`src/rtl/mtm_alu_pkg.sv`:
```
// Shared types, field indices, framing constants and CRC helpers for the mtm_alu serial ALU.
package mtm_alu_pkg;

  localparam int FRAME_LEN  = 11;
  localparam int MAX_FRAMES = 5;
  localparam int PKT_BITS   = FRAME_LEN * MAX_FRAMES;

  typedef enum logic [2:0] {
    OP_AND = 3'b000,
    OP_OR  = 3'b001,
    OP_ADD = 3'b100,
    OP_SUB = 3'b101
  } op_t;

  localparam int FLAG_CARRY = 3;
  localparam int FLAG_OVF   = 2;
  localparam int FLAG_ZERO  = 1;
  localparam int FLAG_NEG   = 0;

  localparam int ERR_DATA = 2;
  localparam int ERR_CRC  = 1;
  localparam int ERR_OP   = 0;

  // Error CTL payload: {1, ED, EC, EO, ED, EC, EO, even parity of the first seven bits}.
  function automatic logic [7:0] err_payload(input logic [2:0] err);
    logic [6:0] body;
    body = {1'b1, err, err};
    return {body, ^body};
  endfunction

  function automatic logic [3:0] crc4(input logic [67:0] d);
    logic [3:0] c;
    logic       fb;
    c = '0;
    for (int i = 67; i >= 0; i--) begin
      fb = c[3] ^ d[i];
      c  = {c[2:0], 1'b0} ^ {2'b00, fb, fb};
    end
    return c;
  endfunction

  function automatic logic [2:0] crc3(input logic [36:0] d);
    logic [2:0] c;
    logic       fb;
    c = '0;
    for (int i = 36; i >= 0; i--) begin
      fb = c[2] ^ d[i];
      c  = {c[1:0], 1'b0} ^ {1'b0, fb, fb};
    end
    return c;
  endfunction

endpackage

```
`src/rtl/mtm_alu_serializer.sv`:
```
// Shifts out up to five queued 11-bit frames back to back on sout_o; holds the line high when idle.
module mtm_alu_serializer
  import mtm_alu_pkg::*;
(
  input  logic                        clk,
  input  logic                        rst,
  input  logic                        load_i,
  input  logic [MAX_FRAMES-1:0][8:0]  frames_i,
  input  logic [2:0]                  nframes_i,
  output logic                        busy_o,
  output logic                        sout_o
);

  logic [PKT_BITS-1:0] pkt_bits;
  logic [PKT_BITS-1:0] shift_q, shift_d;
  logic [5:0]          cnt_q, cnt_d;
  logic                sout_q, sout_d;

  // NOTE: every variable is given a default first so no path through this block infers a latch.
  always_comb begin
    pkt_bits = '1;
    for (int i = 0; i < MAX_FRAMES; i++) begin
      pkt_bits[PKT_BITS-1-FRAME_LEN*i -: FRAME_LEN] = {1'b0, frames_i[i], 1'b1};
    end

    shift_d = shift_q;
    cnt_d   = cnt_q;
    sout_d  = 1'b1;
    if (load_i) begin
      sout_d  = pkt_bits[PKT_BITS-1];
      shift_d = {pkt_bits[PKT_BITS-2:0], 1'b1};
      cnt_d   = 6'(int'(nframes_i) * FRAME_LEN - 1);
    end else if (cnt_q != 6'd0) begin
      sout_d  = shift_q[PKT_BITS-1];
      shift_d = {shift_q[PKT_BITS-2:0], 1'b1};
      cnt_d   = cnt_q - 6'd1;
    end
  end

  // NOTE: registers use non-blocking assignments so all of them sample pre-edge values.
  always_ff @(posedge clk or posedge rst) begin
    if (rst) begin
      shift_q <= '1;
      cnt_q   <= '0;
      sout_q  <= 1'b1;
    end else begin
      shift_q <= shift_d;
      cnt_q   <= cnt_d;
      sout_q  <= sout_d;
    end
  end

  assign busy_o = (cnt_q != 6'd0);
  assign sout_o = sout_q;

endmodule

```
`src/rtl/mtm_alu.sv`:
```
// mtm_alu: serial 32-bit ALU -- frame receiver, packet checker, ALU and response queue.
// Define MTM_ALU_SIN_SYNC_EN to pass sin through a 2-flop synchronizer (adds 2 cycles of latency).
module mtm_alu
  import mtm_alu_pkg::*;
#(
  parameter int OUT_GAP = 2
) (
  input  logic clk,
  input  logic rst,
  input  logic sin,
  output logic sout
);

  typedef enum logic {RX_IDLE, RX_BITS} rx_state_t;

  localparam logic [7:0] GAP_INIT = 8'(OUT_GAP - 1);

  logic sin_s;

`ifdef MTM_ALU_SIN_SYNC_EN
  logic [1:0] sync_q;
  always_ff @(posedge clk or posedge rst) begin
    if (rst) sync_q <= 2'b11;
    else     sync_q <= {sync_q[0], sin};
  end
  assign sin_s = sync_q[1];
`else
  assign sin_s = sin;
`endif

  rx_state_t                       rx_state_q, rx_state_d;
  logic [3:0]                      bit_cnt_q, bit_cnt_d;
  logic [8:0]                      rx_q, rx_d;
  logic [63:0]                     data_q, data_d;
  logic [3:0]                      dcnt_q, dcnt_d;
  logic                            derr_q, derr_d;
  logic                            resp_valid_q, resp_valid_d;
  logic [7:0]                      resp_gap_q, resp_gap_d;
  logic [MAX_FRAMES-1:0][8:0]      resp_frames_q, resp_frames_d;
  logic [2:0]                      resp_n_q, resp_n_d;

  logic                            ser_load, ser_busy;
  logic [31:0]                     op_b, op_a, alu_c;
  logic [2:0]                      op_raw;
  logic                            op_valid;
  logic [32:0]                     sum, dif;
  logic [3:0]                      flags;
  logic [2:0]                      err;
  logic [MAX_FRAMES-1:0][8:0]      cmd_frames;
  logic [2:0]                      cmd_n;

  assign op_b   = data_q[63:32];
  assign op_a   = data_q[31:0];
  assign op_raw = rx_q[6:4];

  // Response for the CMD frame currently held in rx_q; only consumed on its stop bit.
  always_comb begin
    sum      = {1'b0, op_b} + {1'b0, op_a};
    dif      = {1'b0, op_b} - {1'b0, op_a};
    op_valid = op_raw inside {OP_AND, OP_OR, OP_ADD, OP_SUB};
    alu_c    = '0;
    flags    = '0;
    case (op_raw)
      OP_AND: alu_c = op_b & op_a;
      OP_OR:  alu_c = op_b | op_a;
      OP_ADD: begin
        alu_c             = sum[31:0];
        flags[FLAG_CARRY] = sum[32];
        flags[FLAG_OVF]   = (op_b[31] == op_a[31]) && (sum[31] != op_b[31]);
      end
      OP_SUB: begin
        alu_c             = dif[31:0];
        flags[FLAG_CARRY] = dif[32];
        flags[FLAG_OVF]   = (op_b[31] != op_a[31]) && (dif[31] != op_b[31]);
      end
      default: ;
    endcase
    flags[FLAG_ZERO] = (alu_c == 32'd0);
    flags[FLAG_NEG]  = alu_c[31];

    err = '0;
    if (derr_q || dcnt_q != 4'd8)                        err[ERR_DATA] = 1'b1;
    else if (crc4({op_b, op_a, 1'b1, op_raw}) != rx_q[3:0]) err[ERR_CRC]  = 1'b1;
    else if (!op_valid)                                  err[ERR_OP]   = 1'b1;

    cmd_frames = '0;
    if (err != 3'b000) begin
      cmd_frames[0] = {1'b1, err_payload(err)};
      cmd_n         = 3'd1;
    end else begin
      cmd_frames[0] = {1'b0, alu_c[31:24]};
      cmd_frames[1] = {1'b0, alu_c[23:16]};
      cmd_frames[2] = {1'b0, alu_c[15:8]};
      cmd_frames[3] = {1'b0, alu_c[7:0]};
      cmd_frames[4] = {1'b1, 1'b0, flags, crc3({alu_c, 1'b0, flags})};
      cmd_n         = 3'd5;
    end
  end

  always_comb begin
    rx_state_d    = rx_state_q;
    bit_cnt_d     = bit_cnt_q;
    rx_d          = rx_q;
    data_d        = data_q;
    dcnt_d        = dcnt_q;
    derr_d        = derr_q;
    resp_valid_d  = resp_valid_q;
    resp_gap_d    = resp_gap_q;
    resp_frames_d = resp_frames_q;
    resp_n_d      = resp_n_q;
    ser_load      = 1'b0;

    // The pending response waits out the gap, then moves into the serializer once it is free.
    if (resp_valid_q && resp_gap_q != 8'd0) resp_gap_d = resp_gap_q - 8'd1;
    if (resp_valid_q && resp_gap_q == 8'd0 && !ser_busy) begin
      ser_load     = 1'b1;
      resp_valid_d = 1'b0;
    end

    unique case (rx_state_q)
      RX_IDLE: begin
        if (!sin_s) begin
          rx_state_d = RX_BITS;
          bit_cnt_d  = '0;
        end
      end
      RX_BITS: begin
        if (bit_cnt_q == 4'd9) begin
          rx_state_d = RX_IDLE;
          if (!sin_s) begin
            derr_d = 1'b1;
          end else if (!rx_q[8]) begin
            data_d = {data_q[55:0], rx_q[7:0]};
            if (dcnt_q != 4'hF) dcnt_d = dcnt_q + 4'd1;
          end else begin
            resp_valid_d  = 1'b1;
            resp_gap_d    = GAP_INIT;
            resp_frames_d = cmd_frames;
            resp_n_d      = cmd_n;
            dcnt_d        = '0;
            derr_d        = 1'b0;
          end
        end else begin
          rx_d      = {rx_q[7:0], sin_s};
          bit_cnt_d = bit_cnt_q + 4'd1;
        end
      end
      default: rx_state_d = RX_IDLE;
    endcase
  end

  always_ff @(posedge clk or posedge rst) begin
    if (rst) begin
      rx_state_q    <= RX_IDLE;
      bit_cnt_q     <= '0;
      rx_q          <= '0;
      data_q        <= '0;
      dcnt_q        <= '0;
      derr_q        <= 1'b0;
      resp_valid_q  <= 1'b0;
      resp_gap_q    <= '0;
      resp_frames_q <= '0;
      resp_n_q      <= '0;
    end else begin
      rx_state_q    <= rx_state_d;
      bit_cnt_q     <= bit_cnt_d;
      rx_q          <= rx_d;
      data_q        <= data_d;
      dcnt_q        <= dcnt_d;
      derr_q        <= derr_d;
      resp_valid_q  <= resp_valid_d;
      resp_gap_q    <= resp_gap_d;
      resp_frames_q <= resp_frames_d;
      resp_n_q      <= resp_n_d;
    end
  end

  mtm_alu_serializer u_ser (
    .clk       (clk),
    .rst       (rst),
    .load_i    (ser_load),
    .frames_i  (resp_frames_q),
    .nframes_i (resp_n_q),
    .busy_o    (ser_busy),
    .sout_o    (sout)
  );

endmodule

```
`config.mk`:
```
export PLATFORM = ihp-sg13g2
export DESIGN_NAME = mtm_alu
export DESIGN_NICKNAME = d
export VERILOG_FILES = /design/src/rtl/mtm_alu_pkg.sv /design/src/rtl/mtm_alu_serializer.sv /design/src/rtl/mtm_alu.sv
export SDC_FILE = /design/constraint.sdc
export NUM_CORES = 1
export LEC_CHECK = 0
export ABC_AREA = 0
export BUFFER_PORTS_ARGS = -buffer_cell sg13g2_buf_2
export CORE_MARGIN = 20
export CORE_UTILIZATION = 32
export DETAILED_ROUTE_END_ITERATION = 6
export SYNTH_ARGS = -nofsm -noshare
export SYNTH_HDL_FRONTEND = slang
export SYNTH_SLANG_ARGS = --single-unit
```
`constraint.sdc`:
```
create_clock -name clk -period 4.7 [get_ports clk]
set_clock_uncertainty 0.1 [all_clocks]
set_input_delay 0.47 -clock clk [delete_from_list [all_inputs] [get_ports clk]]
set_output_delay 0.47 -clock clk [all_outputs]
set_load 0.03 [all_outputs]
```
[Word level (Yosys, flattened, before mapping)]
Cells that the tools add are included.
Word-level totals
  register bits after elaboration: 202
  output and inout port bits: 1
Operators by class
  add/subtract/negate cells: 7
  multiply operators: 1
  equality and inequality tests: 14
  multiplexer cells: 37
  bitwise gates (word level): 208
  reduce and logical (&&, ||, !) cells: 23
Operator list (number)
  $xor 4x2->4: 66
  $pmux 32 s4: 1
  $xor 3x2->3: 37
  $mux 55: 2
  $xor 1x1->1: 98
  $mux 8: 5
  $mux 36: 1
  $add 32x32->33: 1
  $sub 32x32->33: 1
  $and 32x32->32: 1
  $logic_not 32->1: 1
  $or 32x32->32: 1
  $mux 1: 16
  $mux 4: 4
  $mux 6: 2
  $reduce_and 4->1: 3
  $mux 9: 1
  $add 4x1->4 const B: 2
  $logic_not 8->1: 1
  $ne 4x4->1 const B: 2
  $pmux 4 s2: 1
  $reduce_bool 8->1: 1
  $sub 8x1->8 const B: 1
  $reduce_xor 7->1: 1
  27 further kinds: 40

[Longest topological paths before layout]
Gate-level depths: netlist of run 1.
  depth in word-level cells: 137
  gate-level depth with buffers: 23
  depth with buffers taken out: 18

[Modules after synthesis]
Synthesis of run 1 repeated with hierarchy kept, for this count alone.
Second synthesis, totals
  cells, all modules: 1947
  area total of the unflattened synthesis: 27735.2 um^2
By module, submodules not included
  mtm_alu: instances 1, cells an instance 1668, area an instance 22339.0 um^2, sequential area each 6564.5 um^2
  mtm_alu_serializer: instances 1, cells an instance 279, area an instance 5396.2 um^2, sequential area each 2939.3 um^2

[Worst setup path before layout of run 1]
Ideal clock, no wire load.
  kind: register to register
  start point: register data_q[0]
  end point: register resp_frames_q[38] (netlist name)
  library setup time: 0.122 ns
  arrival time: 2.667 ns
  required time: 4.478 ns
  path slack: 1.811 ns
  stages on the path, launching flop included: 22
  path through: dfrbpq_1 buf_16 nor2b_2 a21oi_2 a221oi_1 buf_4 a22oi_1 buf_4 and2_1 a21o_1 a221oi_1 xnor2_1 a221oi_1 xor2_1 xnor2_1 xnor2_1 xnor2_1 xor2_1 xnor2_1 xnor2_1 xnor2_1 o21ai_1
On the way
  longest elaborated chain between the ends: 56
  elaborated cells on any way between the ends: 94
Ends and longest elaborated chain
  start, declared: RTL line mtm_alu.sv:34  | logic [63:0] data_q, data_d;
  start signal, assigned: RTL line mtm_alu.sv:168  | data_q <= data_d;
  $sub 32x32->33 or $add 32x32->33 (tied branches): RTL line mtm_alu.sv:59, mtm_alu.sv:58
  $pmux 32 s4: RTL line mtm_alu.sv:63  | case (op_raw)
  $xor 3x2->3: RTL line mtm_alu_pkg.sv:48  | c = {c[1:0], 1'b0} ^ {1'b0, fb, fb};
  $xor 1x1->1 or $xor 3x2->3 (tied branches): RTL line mtm_alu_pkg.sv:47, mtm_alu_pkg.sv:48
  $xor 3x2->3 or $xor 1x1->1 (tied branches): RTL line mtm_alu_pkg.sv:48, mtm_alu_pkg.sv:47
  $xor 3x2->3: RTL line mtm_alu_pkg.sv:48
  $xor 1x1->1 or $xor 3x2->3 (tied branches): RTL line mtm_alu_pkg.sv:47, mtm_alu_pkg.sv:48
  $xor 3x2->3 or $xor 1x1->1 (tied branches): RTL line mtm_alu_pkg.sv:48, mtm_alu_pkg.sv:47
  [37 not listed]
  $xor 1x1->1 or $xor 3x2->3 (tied branches): RTL line mtm_alu_pkg.sv:47, mtm_alu_pkg.sv:48
  $xor 3x2->3 or $xor 1x1->1 (tied branches): RTL line mtm_alu_pkg.sv:48, mtm_alu_pkg.sv:47
  $xor 3x2->3 (2 in series): RTL line mtm_alu_pkg.sv:48
  $xor 1x1->1: RTL line mtm_alu_pkg.sv:47  | fb = c[2] ^ d[i];
  $xor 3x2->3 (2 in series): RTL line mtm_alu_pkg.sv:48
  $xor 1x1->1: RTL line mtm_alu_pkg.sv:47
  $xor 3x2->3 (2 in series): RTL line mtm_alu_pkg.sv:48
  $mux 36 (*): RTL line mtm_alu.sv:87  | if (err != 3'b000) begin
  end signal, assigned: RTL line mtm_alu.sv:173  | resp_frames_q <= resp_frames_d;
  end, declared: RTL line mtm_alu.sv:39  | logic [MAX_FRAMES-1:0][8:0] resp_frames_q, resp_frames_d;
Mark *: on every way between the ends. The rest lies on a longest branch, timed or not.
A chain may end at the register's enable or synchronous reset.

[Worst setup path in the final report of run 1]
  start point: register data_q[33]
  end point: register resp_frames_q[38] (netlist name)
On the way
  longest elaborated chain between the ends: 56
  elaborated cells on any way between the ends: 159
Ends and longest elaborated chain
  $sub 32x32->33 (tied with other cells): RTL line mtm_alu.sv:59  | dif = {1'b0, op_b} - {1'b0, op_a};
  $pmux 32 s4 or $xor 4x2->4 (tied branches): RTL line mtm_alu.sv:63, mtm_alu_pkg.sv:37
  $xor 3x2->3 or $xor 4x2->4 (tied branches): RTL line mtm_alu_pkg.sv:48, mtm_alu_pkg.sv:37
  $xor 1x1->1 (tied with other cells): RTL line mtm_alu_pkg.sv:47
  $xor 3x2->3 (tied with other cells) (2 in series): RTL line mtm_alu_pkg.sv:48
  $xor 1x1->1 (tied with other cells): RTL line mtm_alu_pkg.sv:47
  $xor 3x2->3 (tied with other cells) (2 in series): RTL line mtm_alu_pkg.sv:48
  $xor 1x1->1 (tied with other cells): RTL line mtm_alu_pkg.sv:47
  [38 not listed]
  $xor 3x2->3 (tied with other cells): RTL line mtm_alu_pkg.sv:48
  $xor 1x1->1 (tied with other cells): RTL line mtm_alu_pkg.sv:47
  $xor 3x2->3 or $xor 4x2->4 (tied branches): RTL line mtm_alu_pkg.sv:48, mtm_alu_pkg.sv:37
  $xor 3x2->3 or $ne 4x4->1 (tied branches): RTL line mtm_alu_pkg.sv:48, mtm_alu.sv:83
  $xor 1x1->1 or $mux 1 (tied branches): RTL line mtm_alu_pkg.sv:47, mtm_alu.sv:83
  $xor 3x2->3 or $mux 2 (tied branches): RTL line mtm_alu_pkg.sv:48, mtm_alu.sv:82
  $xor 3x2->3 or $reduce_bool 3->1 (tied branches): RTL line mtm_alu_pkg.sv:48, mtm_alu.sv:87
  $mux 36 (*): RTL line mtm_alu.sv:87
Marks and branches as above.

==> metrics.md, run 1 <==
| Metric | Value |
|---|---|
| Status | `finished, violations left` |
| Failing checks | `max-fanout violations` |
| Final hold vios | `0` |
| Cell taking the most area after synthesis | `dfrbpq_1` |
| Hold/Removal Path Class | `flop to flop` |
| Insertion delay to the later sink of the worst-skew pair | `0.29 ns` |
| CP arrival | `3.99 ns` |
| Clk sinks | `194` |
| Metal2 wire length | `27500 um` |
| CP endpoint kind | `flop` |
| Seq cells post-synth | `194` |
| CP max FO | `7` |
| Top-area cell type share of the netlist area | `36.7%` |
| CP Cell Sequence | `buf_1 > a22oi_1 > o21ai_1 > o21ai_1 > o21ai_1 > o21ai_1 > a22oi_1 > or3_1 > nand4_1 > xnor2_1 > xnor2_1 > xnor2_1 > xnor2_1 > xnor2_1 > xnor2_1 > xnor2_1 > xnor2_1 > xnor2_1 > o21ai_1` |
| Core ar. | `0.0795 mm2` |
| Cell Area, Synth | `0.0259 mm2` |
| Placed Area | `0.0253 mm2` |
| Max-fanout violation count | `1` |
| Most used DFF post-synth | `dfrbpq_1` |
| Ratio of cells with drive above 1 in the final layout | `3.55%` |
| Vias in the first global route | `12453` |
| Syn_nets | `1824` |
| Cells on worst reg2reg path | `19` |
| Clock-pin slew on the worst setup and hold paths | `0.03 ns` |
| Clk Tree Root Cell | `buf_16` |
| Die W | `324 um` |
| Initial antenna violation count | `0` |
| Clock tree buffer depth | `3` |
| Final worst path period share | `83.4%` |
| Growth of design area from synthesis to finish | `6.37%` |
| TNS Setup | `0 ns` |
| Vias/cell | `6.87` |
| Syn. warnings | `1` |
| Critical Path Start Type | `flop` |
| I/O pin count | `4` |
| First-pass GRT wire length | `87200 um` |
| Post-route insts no fill | `1859` |
| Detailed-route via count | `12776` |
| Max stage delay on crit path | `0.36 ns` |
| Placed cells | `1808` |
| Final Critical Period | `3.92 ns` |
| Largest net degree at the start of global routing | `17` |
| Syn avg cell area | `14.2 um2` |
| CP Depth | `19` |
| Most frequent cell on the critical path | `xnor2_1` |
| First-pass iteration count of the detailed router | `5` |
| TritonCTS clock tree | `built` |
| Metal4 Wirelength | `3870 um` |
| Routed len/inst | `30.5 um` |
| Hold-fix buffers, CTS | `0` |
| Initial Util | `32.6%` |
| Ant diodes | `0` |
| CP Buf/Inv Count | `1` |
| Resized Gates After CTS | `0` |
| Critical-path top delay cell | `a22oi_1` |
| Seq/Total Area, Yosys | `36.7%` |
| Max_cap viols | `0` |
| Std-Cell Rows | `74` |
| Gr usage total | `6.93%` |
| Nets | `1862` |
| Fmax | `255 MHz` |
| Final Max Tran Viols | `0` |
| Initial DRC Count | `868` |
| CTS H-tree lvls | `5` |
| WL final | `56700 um` |
| TAP cells | `0` |
| Die ar. | `0.105 mm2` |
| Die height | `324 um` |
| Relative slew slack | `71.5%` |
| Post-CTS setup buffer count | `0` |
| RSZ-0062 raised after global routing | `no` |
| Required @ worst endpoint | `4.77 ns` |
| Final setup fails | `0` |
| Post-DRT Antenna Nets | `0` |
| Crit path max-delay family | `compound AO/OA/AOI/OAI gates` |
| Port Buf Inserts | `3` |
| Gate Count Post-Synth | `1821` |
| Final Cell Area | `0.0275 mm2` |
| HPWL Detailed | `44300 um` |
| Drc violations | `0` |
| GP Congestion | `0.540` |
| TritonCTS Buffers | `49` |
| Path type of the worst setup path | `flop to flop` |
| Gr ovfl total | `0` |
| DR WL Metal3 | `25200 um` |
| Hold Crit Depth | `2` |
| Top cells by area, synth | `dfrbpq_1, xnor2_1, o21ai_1, nand2_1, a21oi_1` |
| Netlist cell types | `37` |
| Measured slew at the worst slew-check pin | `0.715 ns` |
==> synthesized netlist by cell type, types with 5 or more instances <==
| library cell | number |
|---|---|
| a21o_1 | 25 |
| a21oi_1 | 129 |
| a221oi_1 | 39 |
| a22oi_1 | 35 |
| and2_1 | 26 |
| and3_1 | 9 |
| and4_1 | 9 |
| buf_1 | 123 |
| buf_2 | 45 |
| buf_4 | 19 |
| buf_8 | 10 |
| dfrbpq_1 | 194 |
| inv_1 | 73 |
| mux2_1 | 51 |
| nand2_1 | 220 |
| nand2b_1 | 53 |
| nand3_1 | 29 |
| nand3b_1 | 9 |
| nand4_1 | 15 |
| nor2_1 | 134 |
| nor2b_1 | 29 |
| nor2b_2 | 5 |
| nor3_1 | 28 |
| nor4_1 | 10 |
| o21ai_1 | 227 |
| or2_1 | 20 |
| or3_1 | 5 |
| xnor2_1 | 203 |
| xor2_1 | 33 |
==> sequential cells by signal, summed over array words and instances, names as in the netlist, 4 cells and up <==
register,cells
data_q,64
u_ser.shift_q,53
resp_frames_q,41
rx_q,9
resp_gap_q,8
u_ser.cnt_q,6
bit_cnt_q,4
dcnt_q,4
==> metrics by stage <==
step	setup slack, ns	utilization [%]	hold slack (ns)
global route	0.642	34.7	0.175
finish	0.781	34.7	0.172
floorplan	0.632	-	0.149
global placement	0.959	31.8	0.167
detailed placement	0.919	31.8	0.165
CTS	0.961	34.7	0.168
==> placed cells by master (no fill, tap or decap), types with 20 or more instances in the layout <==
master	instances
a21o_1	25
o21ai_1	227
nor3_1	28
xnor2_1	203
nand2_1	220
and2_1	26
inv_1	75
nand3_1	29
nand2b_1	53
a21oi_1	129
xor2_1	33
nor2_1	134
dfrbpq_1	194
nor2b_1	29
a22oi_1	35
buf_16	49
or2_1	20
mux2_1	51
a221oi_1	39
buf_1	183
==> final cells by class <==
| class | instances | area [um2] |
|---|---|---|
| Clock buffer | 49 | 2220 |
| Clock inverter | 2 | 10.9 |
| Fill cell | 5101 | 51900 |
| Inverter | 74 | 408 |
| Multi-Input combinational cell | 1353 | 14000 |
| Sequential cell | 194 | 9500 |
| Timing Repair Buffer | 187 | 1360 |
==> path summary, 6_finish.rpt <==
| check | from | slack, ns | endpoint |
|---|---|---|---|
| worst max-delay path | data_q[33]$_DFFE_PP0P_ | 0.78 | resp_frames_q[38]$_DFFE_PP0P_ |
| worst min-delay path | resp_gap_q[7]$_DFF_PP0_ | 0.17 | resp_gap_q[7]$_DFF_PP0_ |
| worst max register to register | data_q[33]$_DFFE_PP0P_ | 0.78 | resp_frames_q[38]$_DFFE_PP0P_ |
| worst min register to register | resp_gap_q[7]$_DFF_PP0_ | 0.17 | resp_gap_q[7]$_DFF_PP0_ |
| max in group asynchronous | rst | 2.90 | data_q[51]$_DFFE_PP0P_ |
| min in group asynchronous | rst | 0.42 | u_ser.shift_q[13]$_DFFE_PP1P_ |
==> worst min-delay path, cell delays in order, from the launching register on <==
cell	delay, ns
dfrbpq_1	0.18
nand2_1	0.04
a21oi_1	0.03
==> cells by family (layout without fill, tap and decap cells) <==
group | after synthesis | in the layout | share of synthesized area (%)
AND/OR/NAND/NOR | 608 | 608 | 19.8
AO/OA/AOI/OAI | 457 | 457 | 17.5
buffers and inverters | 274 | 312 | 9.10
flip-flops | 194 | 194 | 36.7
XOR/XNOR | 236 | 236 | 13.2
multiplexers | 52 | 52 | 3.72
==> layer usage <==
metal | vias to the layer above | share of wire (%) | global-route usage (%)
Metal3 | 522 | 45 | 11.0
Metal1 | 6289 | - | -
Metal5 | - | 0.10 | 0
Metal4 | 7 | 6.8 | 0.370
Metal2 | 5958 | 49 | 17.0
Power of run 1 is left out: the tool's default activity adds up to more than one toggle a clock period on the data nets, which glitch-free logic cannot reach.
==> inputs of run 2 (changes only) <==
==> constraint.sdc (replaced) <==
create_clock -name clk -period 3.9 [get_ports clk]
set_clock_uncertainty 0.1 [all_clocks]
set_input_delay 0.39 -clock clk [delete_from_list [all_inputs] [get_ports clk]]
set_output_delay 0.39 -clock clk [all_outputs]
set_load 0.03 [all_outputs]
==> metrics.md, run 2 (same netlist as run 1, synthesis figures left out) <==
| Metric | Value |
|---|---|
| Nets | `1879 (+0.91%)` |
| Final Max Tran Viols | `0 (unchanged)` |
| Vias in the first global route | `12492 (+0.31%)` |
| TritonCTS Buffers | `49 (unchanged)` |
| Clk Tree Root Cell | `buf_16` |
| Resized Gates After CTS | `0 (unchanged)` |
| I/O pin count | `4 (unchanged)` |
| Cells on worst reg2reg path | `18 (-1)` |
| Clock tree buffer depth | `3 (unchanged)` |
| TritonCTS clock tree | `built` |
| Clk sinks | `194 (unchanged)` |
| Max stage delay on crit path | `0.34 ns (-0.02 ns)` |
| Reg-to-reg endpoint | `resp_frames_q[38]$_DFFE_PP0P_` |
| Core ar. | `0.0795 mm2 (unchanged)` |
| CP max FO | `8 (+1)` |
| Hold/Removal Path Class | `flop to flop` |
| First-pass GRT wire length | `86000 um (-1.3%)` |
| CP Buf/Inv Count | `1 (unchanged)` |
| CP endpoint kind | `flop` |
| Initial DRC Count | `943 (+8.6%)` |
| Largest Register | `data_q` |
| Path type of the worst setup path | `flop to flop` |
| Most frequent cell on the critical path | `xnor2_1` |
| Reg2Reg Setup Slack | `0.22 ns (-0.57 ns)` |
| Relative slew slack | `80.1% (+8.6 points)` |
| CTS H-tree lvls | `5 (unchanged)` |
| Post-DRT Antenna Nets | `0 (unchanged)` |
| Post-CTS setup buffer count | `0 (unchanged)` |
| CP arrival | `3.75 ns (-0.24 ns)` |
| Die ar. | `0.105 mm2 (unchanged)` |
| Critical-path top delay cell | `a22oi_1` |
| CP Cell Sequence | `buf_1 > nor2_1 > a21oi_1 > o21ai_1 > o21ai_1 > o21ai_1 > a22oi_1 > or3_1 > nand4_1 > xnor2_1 > xnor2_1 > xnor2_1 > xnor2_1 > xnor2_1 > xnor2_1 > xnor2_1 > xnor2_1 > o21ai_1` |
| Required @ worst endpoint | `3.97 ns (-0.80 ns)` |
| HPWL Detailed | `43900 um (-0.94%)` |
| Max reg flops | `64 (unchanged)` |
| Fmax | `271 MHz (+6.4%)` |
| Detailed-route via count | `12790 (+0.11%)` |
| DR WL Metal3 | `25100 um (-0.65%)` |
| Failing checks | `max-fanout violations` |
| Clock-pin slew on the worst setup and hold paths | `0.02 ns (about the same)` |
| Port Buf Inserts | `3 (unchanged)` |
| Critical Path Start Type | `flop` |
| Metal2 wire length | `27100 um (-1.4%)` |
| Most frequent cells in the layout | `o21ai_1, nand2_1, xnor2_1` |
| Max_cap viols | `0 (unchanged)` |
| Growth of design area from synthesis to finish | `6.86%` |
| Core Util, Final | `34.8% (+0.16 points)` |
| Status | `finished, violations left` |
| Gr usage total | `6.86% (-0.063 points)` |
| Ratio of cells with drive above 1 in the final layout | `3.62% (+0.074 points)` |
| Die W | `324 um (unchanged)` |
| Initial Util | `32.6% (unchanged)` |
| Vias/cell | `6.82 (-0.80%)` |
| Initial antenna violation count | `0 (unchanged)` |
| Layer with the highest usage | `Metal2` |
| First-pass iteration count of the detailed router | `5 (unchanged)` |
| Min-delay src | `u_ser.cnt_q[0]$_DFFE_PP0P_` |
| Routed len/inst | `29.6 um (-2.7%)` |
| Metal4 Wirelength | `3400 um (-12%)` |
| RR Startpoint | `data_q[3]$_DFFE_PP0P_` |
| Std-Cell Rows | `74 (unchanged)` |
| Regs by FF count | `data_q x64, u_ser.shift_q x53, resp_frames_q x41` |
| Final worst path period share | `94.5% (+11 points)` |
| Drc violations | `0 (unchanged)` |
| Placed Area | `0.0254 mm2 (+0.50%)` |
| Final hold vios | `0 (unchanged)` |
| Hold-fix buffers, CTS | `0 (unchanged)` |
| Grt Metal3 use | `11.1% (+0.067 points)` |
| GP Congestion | `0.536 (-0.67%)` |
| Hold Crit Depth | `1 (-1)` |
| Final setup fails | `0 (unchanged)` |
| Insertion delay to the later sink of the worst-skew pair | `0.30 ns (about the same)` |
| Gr ovfl total | `0 (unchanged)` |
| Commonest non-fill, non-tap cell in the layout | `o21ai_1` |
| Max-fanout violation count | `1 (unchanged)` |
| Final Cell Area | `0.0277 mm2 (+0.46%)` |
| Die height | `324 um (unchanged)` |
| Ant diodes | `0 (unchanged)` |
| Measured slew at the worst slew-check pin | `0.499 ns (-0.216 ns)` |
| RSZ-0062 raised after global routing | `no` |
| WL final | `55600 um (-1.8%)` |
| GR Layer Usage Metal4 | `0.237% (-0.13 points)` |
| Crit path max-delay family | `XOR/XNOR gates` |
| Final Critical Period | `3.68 ns (-0.235 ns)` |
| Hold EP | `u_ser.cnt_q[0]$_DFFE_PP0P_` |
| GRT Metal2 Usage | `16.8% (-0.24 points)` |
| Hold WS | `0.175 ns (+0.00315 ns)` |
| TNS Setup | `0 ns (unchanged)` |
| Largest net degree at the start of global routing | `17 (unchanged)` |
| TAP cells | `0 (unchanged)` |
run 2: worst register-to-register path, stage by stage, from the launching register on:
cell,delay [ns]
dfrbpq_1,0.22
buf_1,0.21
nor2_1,0.11
a21oi_1,0.10
o21ai_1,0.19
o21ai_1,0.30
o21ai_1,0.18
a22oi_1,0.34
or3_1,0.19
nand4_1,0.34
xnor2_1,0.21
xnor2_1,0.18
xnor2_1,0.14
xnor2_1,0.15
xnor2_1,0.14
xnor2_1,0.12
xnor2_1,0.16
xnor2_1,0.10
o21ai_1,0.08
run 2: worst max path at each step:
stage / startpoint / to / slack [ns] / cells after the start
final: data_q[3]$_DFFE_PP0P_ / resp_frames_q[38]$_DFFE_PP0P_ / 0.22 / 18
after global routing: data_q[6]$_DFFE_PP0P_ / resp_frames_q[38]$_DFFE_PP0P_ / 0.05 / 18
after CTS: data_q[3]$_DFFE_PP0P_ / resp_frames_q[38]$_DFFE_PP0P_ / 0.38 / 18
after detailed placement: data_q[4]$_DFFE_PP0P_ / resp_frames_q[38]$_DFFE_PP0P_ / 0.33 / 18
after global placement: data_q[2]$_DFFE_PP0P_ / resp_frames_q[38]$_DFFE_PP0P_ / 0.26 / 18
after floorplan: data_q[0]$_DFFE_PP0P_ / resp_frames_q[38]$_DFFE_PP0P_ / 1.01 / 21
run 2: through the flow:
stage,std cells,setup WS [ns]
after global routing,1876,0.0470
after global placement,1825,0.257
after detailed placement,1825,0.335
after floorplan,1821,1.01
final,1876,0.216
after CTS,1876,0.378
run 2: routing by layer:
metal   vias up  part of all wire, %
Metal1     6338                    -
Metal2     5978                   49
Metal3      470                   45
Metal4        4                  6.1
Metal5        -                0.036
run 2: layout make-up:
cell class | instances | area [um2]
inverter | 74 | 410
fill | 5129 | 51800
clock inverter | 2 | 10.9
timing repair buffer | 204 | 1490
sequential | 194 | 9500
clock buffer | 49 | 2220
multi-input combinational | 1353 | 14000
Power of run 2 is left out for the same reason.
==> inputs of run 3 (changes only) <==
--- a/config.mk
+++ b/config.mk
@@ -10,6 +10,7 @@
 export CORE_MARGIN = 20
 export CORE_UTILIZATION = 32
 export DETAILED_ROUTE_END_ITERATION = 6
+export RECOVER_POWER = 25
 export SYNTH_ARGS = -nofsm -noshare
 export SYNTH_HDL_FRONTEND = slang
 export SYNTH_SLANG_ARGS = --single-unit
==> metrics.md, run 3 (same netlist as run 1, synthesis figures left out) <==
| Metric | Value |
|---|---|
| Die W | `324 um (unchanged)` |
| Commonest non-fill, non-tap cell in the layout | `o21ai_1` |
| Most frequent cell on the critical path | `xnor2_1` |
| Final hold vios | `0 (unchanged)` |
| CTS H-tree lvls | `5 (unchanged)` |
| TritonCTS clock tree | `built` |
| Routed len/inst | `29.6 um (about the same)` |
| Reg-to-reg endpoint | `resp_frames_q[38]$_DFFE_PP0P_` |
| Die height | `324 um (unchanged)` |
| I/O pin count | `4 (unchanged)` |
| Detailed-route via count | `12788 (-0.016%)` |
| Crit path max-delay family | `XOR/XNOR gates` |
| Post-CTS setup buffer count | `0 (unchanged)` |
| Hold-fix buffers, CTS | `0 (unchanged)` |
| Ratio of cells with drive above 1 in the final layout | `3.57% (-0.053 points)` |
| Most frequent cells in the layout | `o21ai_1, nand2_1, xnor2_1` |
| Max stage delay on crit path | `0.34 ns (about the same)` |
| Nets | `1879 (unchanged)` |
| CP max FO | `8 (unchanged)` |
| Failing checks | `max-fanout violations` |
| Fmax | `271 MHz (about the same)` |
| First-pass GRT wire length | `86000 um (unchanged)` |
| Hold EP | `u_ser.cnt_q[0]$_DFFE_PP0P_` |
| Max_cap viols | `0 (unchanged)` |
| GP Congestion | `0.536 (unchanged)` |
| Growth of design area from synthesis to finish | `6.85% (about the same)` |
| Gr ovfl total | `0 (unchanged)` |
| Final worst path period share | `94.5% (about the same)` |
| Clock tree buffer depth | `3 (unchanged)` |
| Critical Path Start Type | `flop` |
| Required @ worst endpoint | `3.97 ns (about the same)` |
| Vias/cell | `6.82 (about the same)` |
| Initial antenna violation count | `0 (unchanged)` |
| Min-delay src | `u_ser.cnt_q[0]$_DFFE_PP0P_` |
| Largest net degree at the start of global routing | `17 (unchanged)` |
| Measured slew at the worst slew-check pin | `0.499 ns (unchanged)` |
| Vias in the first global route | `12492 (unchanged)` |
| Relative slew slack | `80.1% (unchanged)` |
| Cells on worst reg2reg path | `18 (unchanged)` |
| RR Startpoint | `data_q[3]$_DFFE_PP0P_` |
| HPWL Detailed | `43900 um (unchanged)` |
| Critical-path top delay cell | `a22oi_1` |
| Clk Tree Root Cell | `buf_16` |
| Status | `finished, violations left` |
| Initial DRC Count | `943 (unchanged)` |
| TNS Setup | `0 ns (unchanged)` |
| TAP cells | `0 (unchanged)` |
| Final Max Tran Viols | `0 (unchanged)` |
| Max-fanout violation count | `1 (unchanged)` |
| Clk sinks | `194 (unchanged)` |
| WL final | `55600 um (about the same)` |
| Clock-pin slew on the worst setup and hold paths | `0.02 ns (about the same)` |
| Max reg flops | `64 (unchanged)` |
| Insertion delay to the later sink of the worst-skew pair | `0.30 ns (about the same)` |
| Port Buf Inserts | `3 (unchanged)` |
| Final setup fails | `0 (unchanged)` |
| Gr usage total | `6.86% (unchanged)` |
| Fillers | `5130 (+0.019%)` |
| Resized Gates After CTS | `0 (unchanged)` |
| Core ar. | `0.0795 mm2 (unchanged)` |
| Final Critical Period | `3.68 ns (-0.0000110 ns)` |
| RSZ-0062 raised after global routing | `no` |
| CP Cell Sequence | `buf_1 > nor2_1 > a21oi_1 > o21ai_1 > o21ai_1 > o21ai_1 > a22oi_1 > or3_1 > nand4_1 > xnor2_1 > xnor2_1 > xnor2_1 > xnor2_1 > xnor2_1 > xnor2_1 > xnor2_1 > xnor2_1 > o21ai_1` |
| Post-DRT Antenna Nets | `0 (unchanged)` |
| Ant diodes | `0 (unchanged)` |
| Hold Crit Depth | `1 (unchanged)` |
| TritonCTS Buffers | `49 (unchanged)` |
| Regs by FF count | `data_q x64, u_ser.shift_q x53, resp_frames_q x41` |
| Initial Util | `32.6% (unchanged)` |
| Hold/Removal Path Class | `flop to flop` |
| Std-Cell Rows | `74 (unchanged)` |
| CP arrival | `3.75 ns (about the same)` |
| CP Buf/Inv Count | `1 (unchanged)` |
| CP endpoint kind | `flop` |
| Drc violations | `0 (unchanged)` |
| First-pass iteration count of the detailed router | `5 (unchanged)` |
| Largest Register | `data_q` |
| Path type of the worst setup path | `flop to flop` |
| Die ar. | `0.105 mm2 (unchanged)` |
| Reg2Reg Setup Slack | `0.22 ns (about the same)` |
run 3: cell count changes in the layout (fill, tap and decap cells not counted):
| cell | delta |
|---|---|
| inv_1 | +1 |
| inv_2 | -1 |
run 3: worst register-to-register path, stage delays in order (launching register included):
cell	delay [ns]
dfrbpq_1	0.22
buf_1	0.21
nor2_1	0.11
a21oi_1	0.10
o21ai_1	0.19
o21ai_1	0.30
o21ai_1	0.18
a22oi_1	0.34
or3_1	0.19
nand4_1	0.34
xnor2_1	0.21
xnor2_1	0.18
xnor2_1	0.14
xnor2_1	0.15
xnor2_1	0.14
xnor2_1	0.12
xnor2_1	0.16
xnor2_1	0.10
o21ai_1	0.08
run 3: final cells by class:
| class | count | area [um2] | share of cell area [%] |
|---|---|---|---|
| timing repair buffer | 204 | 1490 | 5.38 |
| clock inverter | 2 | 10.9 | 0.0393 |
| inverter | 74 | 408 | 1.48 |
| sequential | 194 | 9500 | 34.3 |
| multi-input combinational | 1353 | 14000 | 50.7 |
| clock buffer | 49 | 2220 | 8.03 |
run 3: worst max path at each step:
stage	cells after the start	endpoint	start
6_report	18	resp_frames_q[38]$_DFFE_PP0P_	data_q[3]$_DFFE_PP0P_
5_1_grt	18	resp_frames_q[38]$_DFFE_PP0P_	data_q[6]$_DFFE_PP0P_
4_1_cts	18	resp_frames_q[38]$_DFFE_PP0P_	data_q[3]$_DFFE_PP0P_
3_5_place_dp	18	resp_frames_q[38]$_DFFE_PP0P_	data_q[4]$_DFFE_PP0P_
3_3_place_gp	18	resp_frames_q[38]$_DFFE_PP0P_	data_q[2]$_DFFE_PP0P_
2_1_floorplan	21	resp_frames_q[38]$_DFFE_PP0P_	data_q[0]$_DFFE_PP0P_
run 3: stage by stage:
step	setup WS (ns)	instance area (um2)	hold slack (ns)	instances	utilization, %
after floorplan	1.01	25900	0.149	1821	-
after global placement	0.257	25400	0.166	1825	32.0
after detailed placement	0.335	25400	0.166	1825	32.0
after CTS	0.378	27700	0.142	1876	34.8
after global routing	0.0470	27700	0.169	1876	34.8
final	0.216	27700	0.175	1876	34.8
run 3: per-layer routing:
| metal | up-vias | global-route usage, % | wire, um |
|---|---|---|---|
| Metal4 | 4 | 0.237 | 3400 |
| Metal3 | 470 | 11.1 | 25100 |
| Metal1 | 6338 | - | - |
| Metal2 | 5976 | 16.8 | 27100 |
| Metal5 | - | 0 | 20 |
Power of run 3 is left out for the same reason.
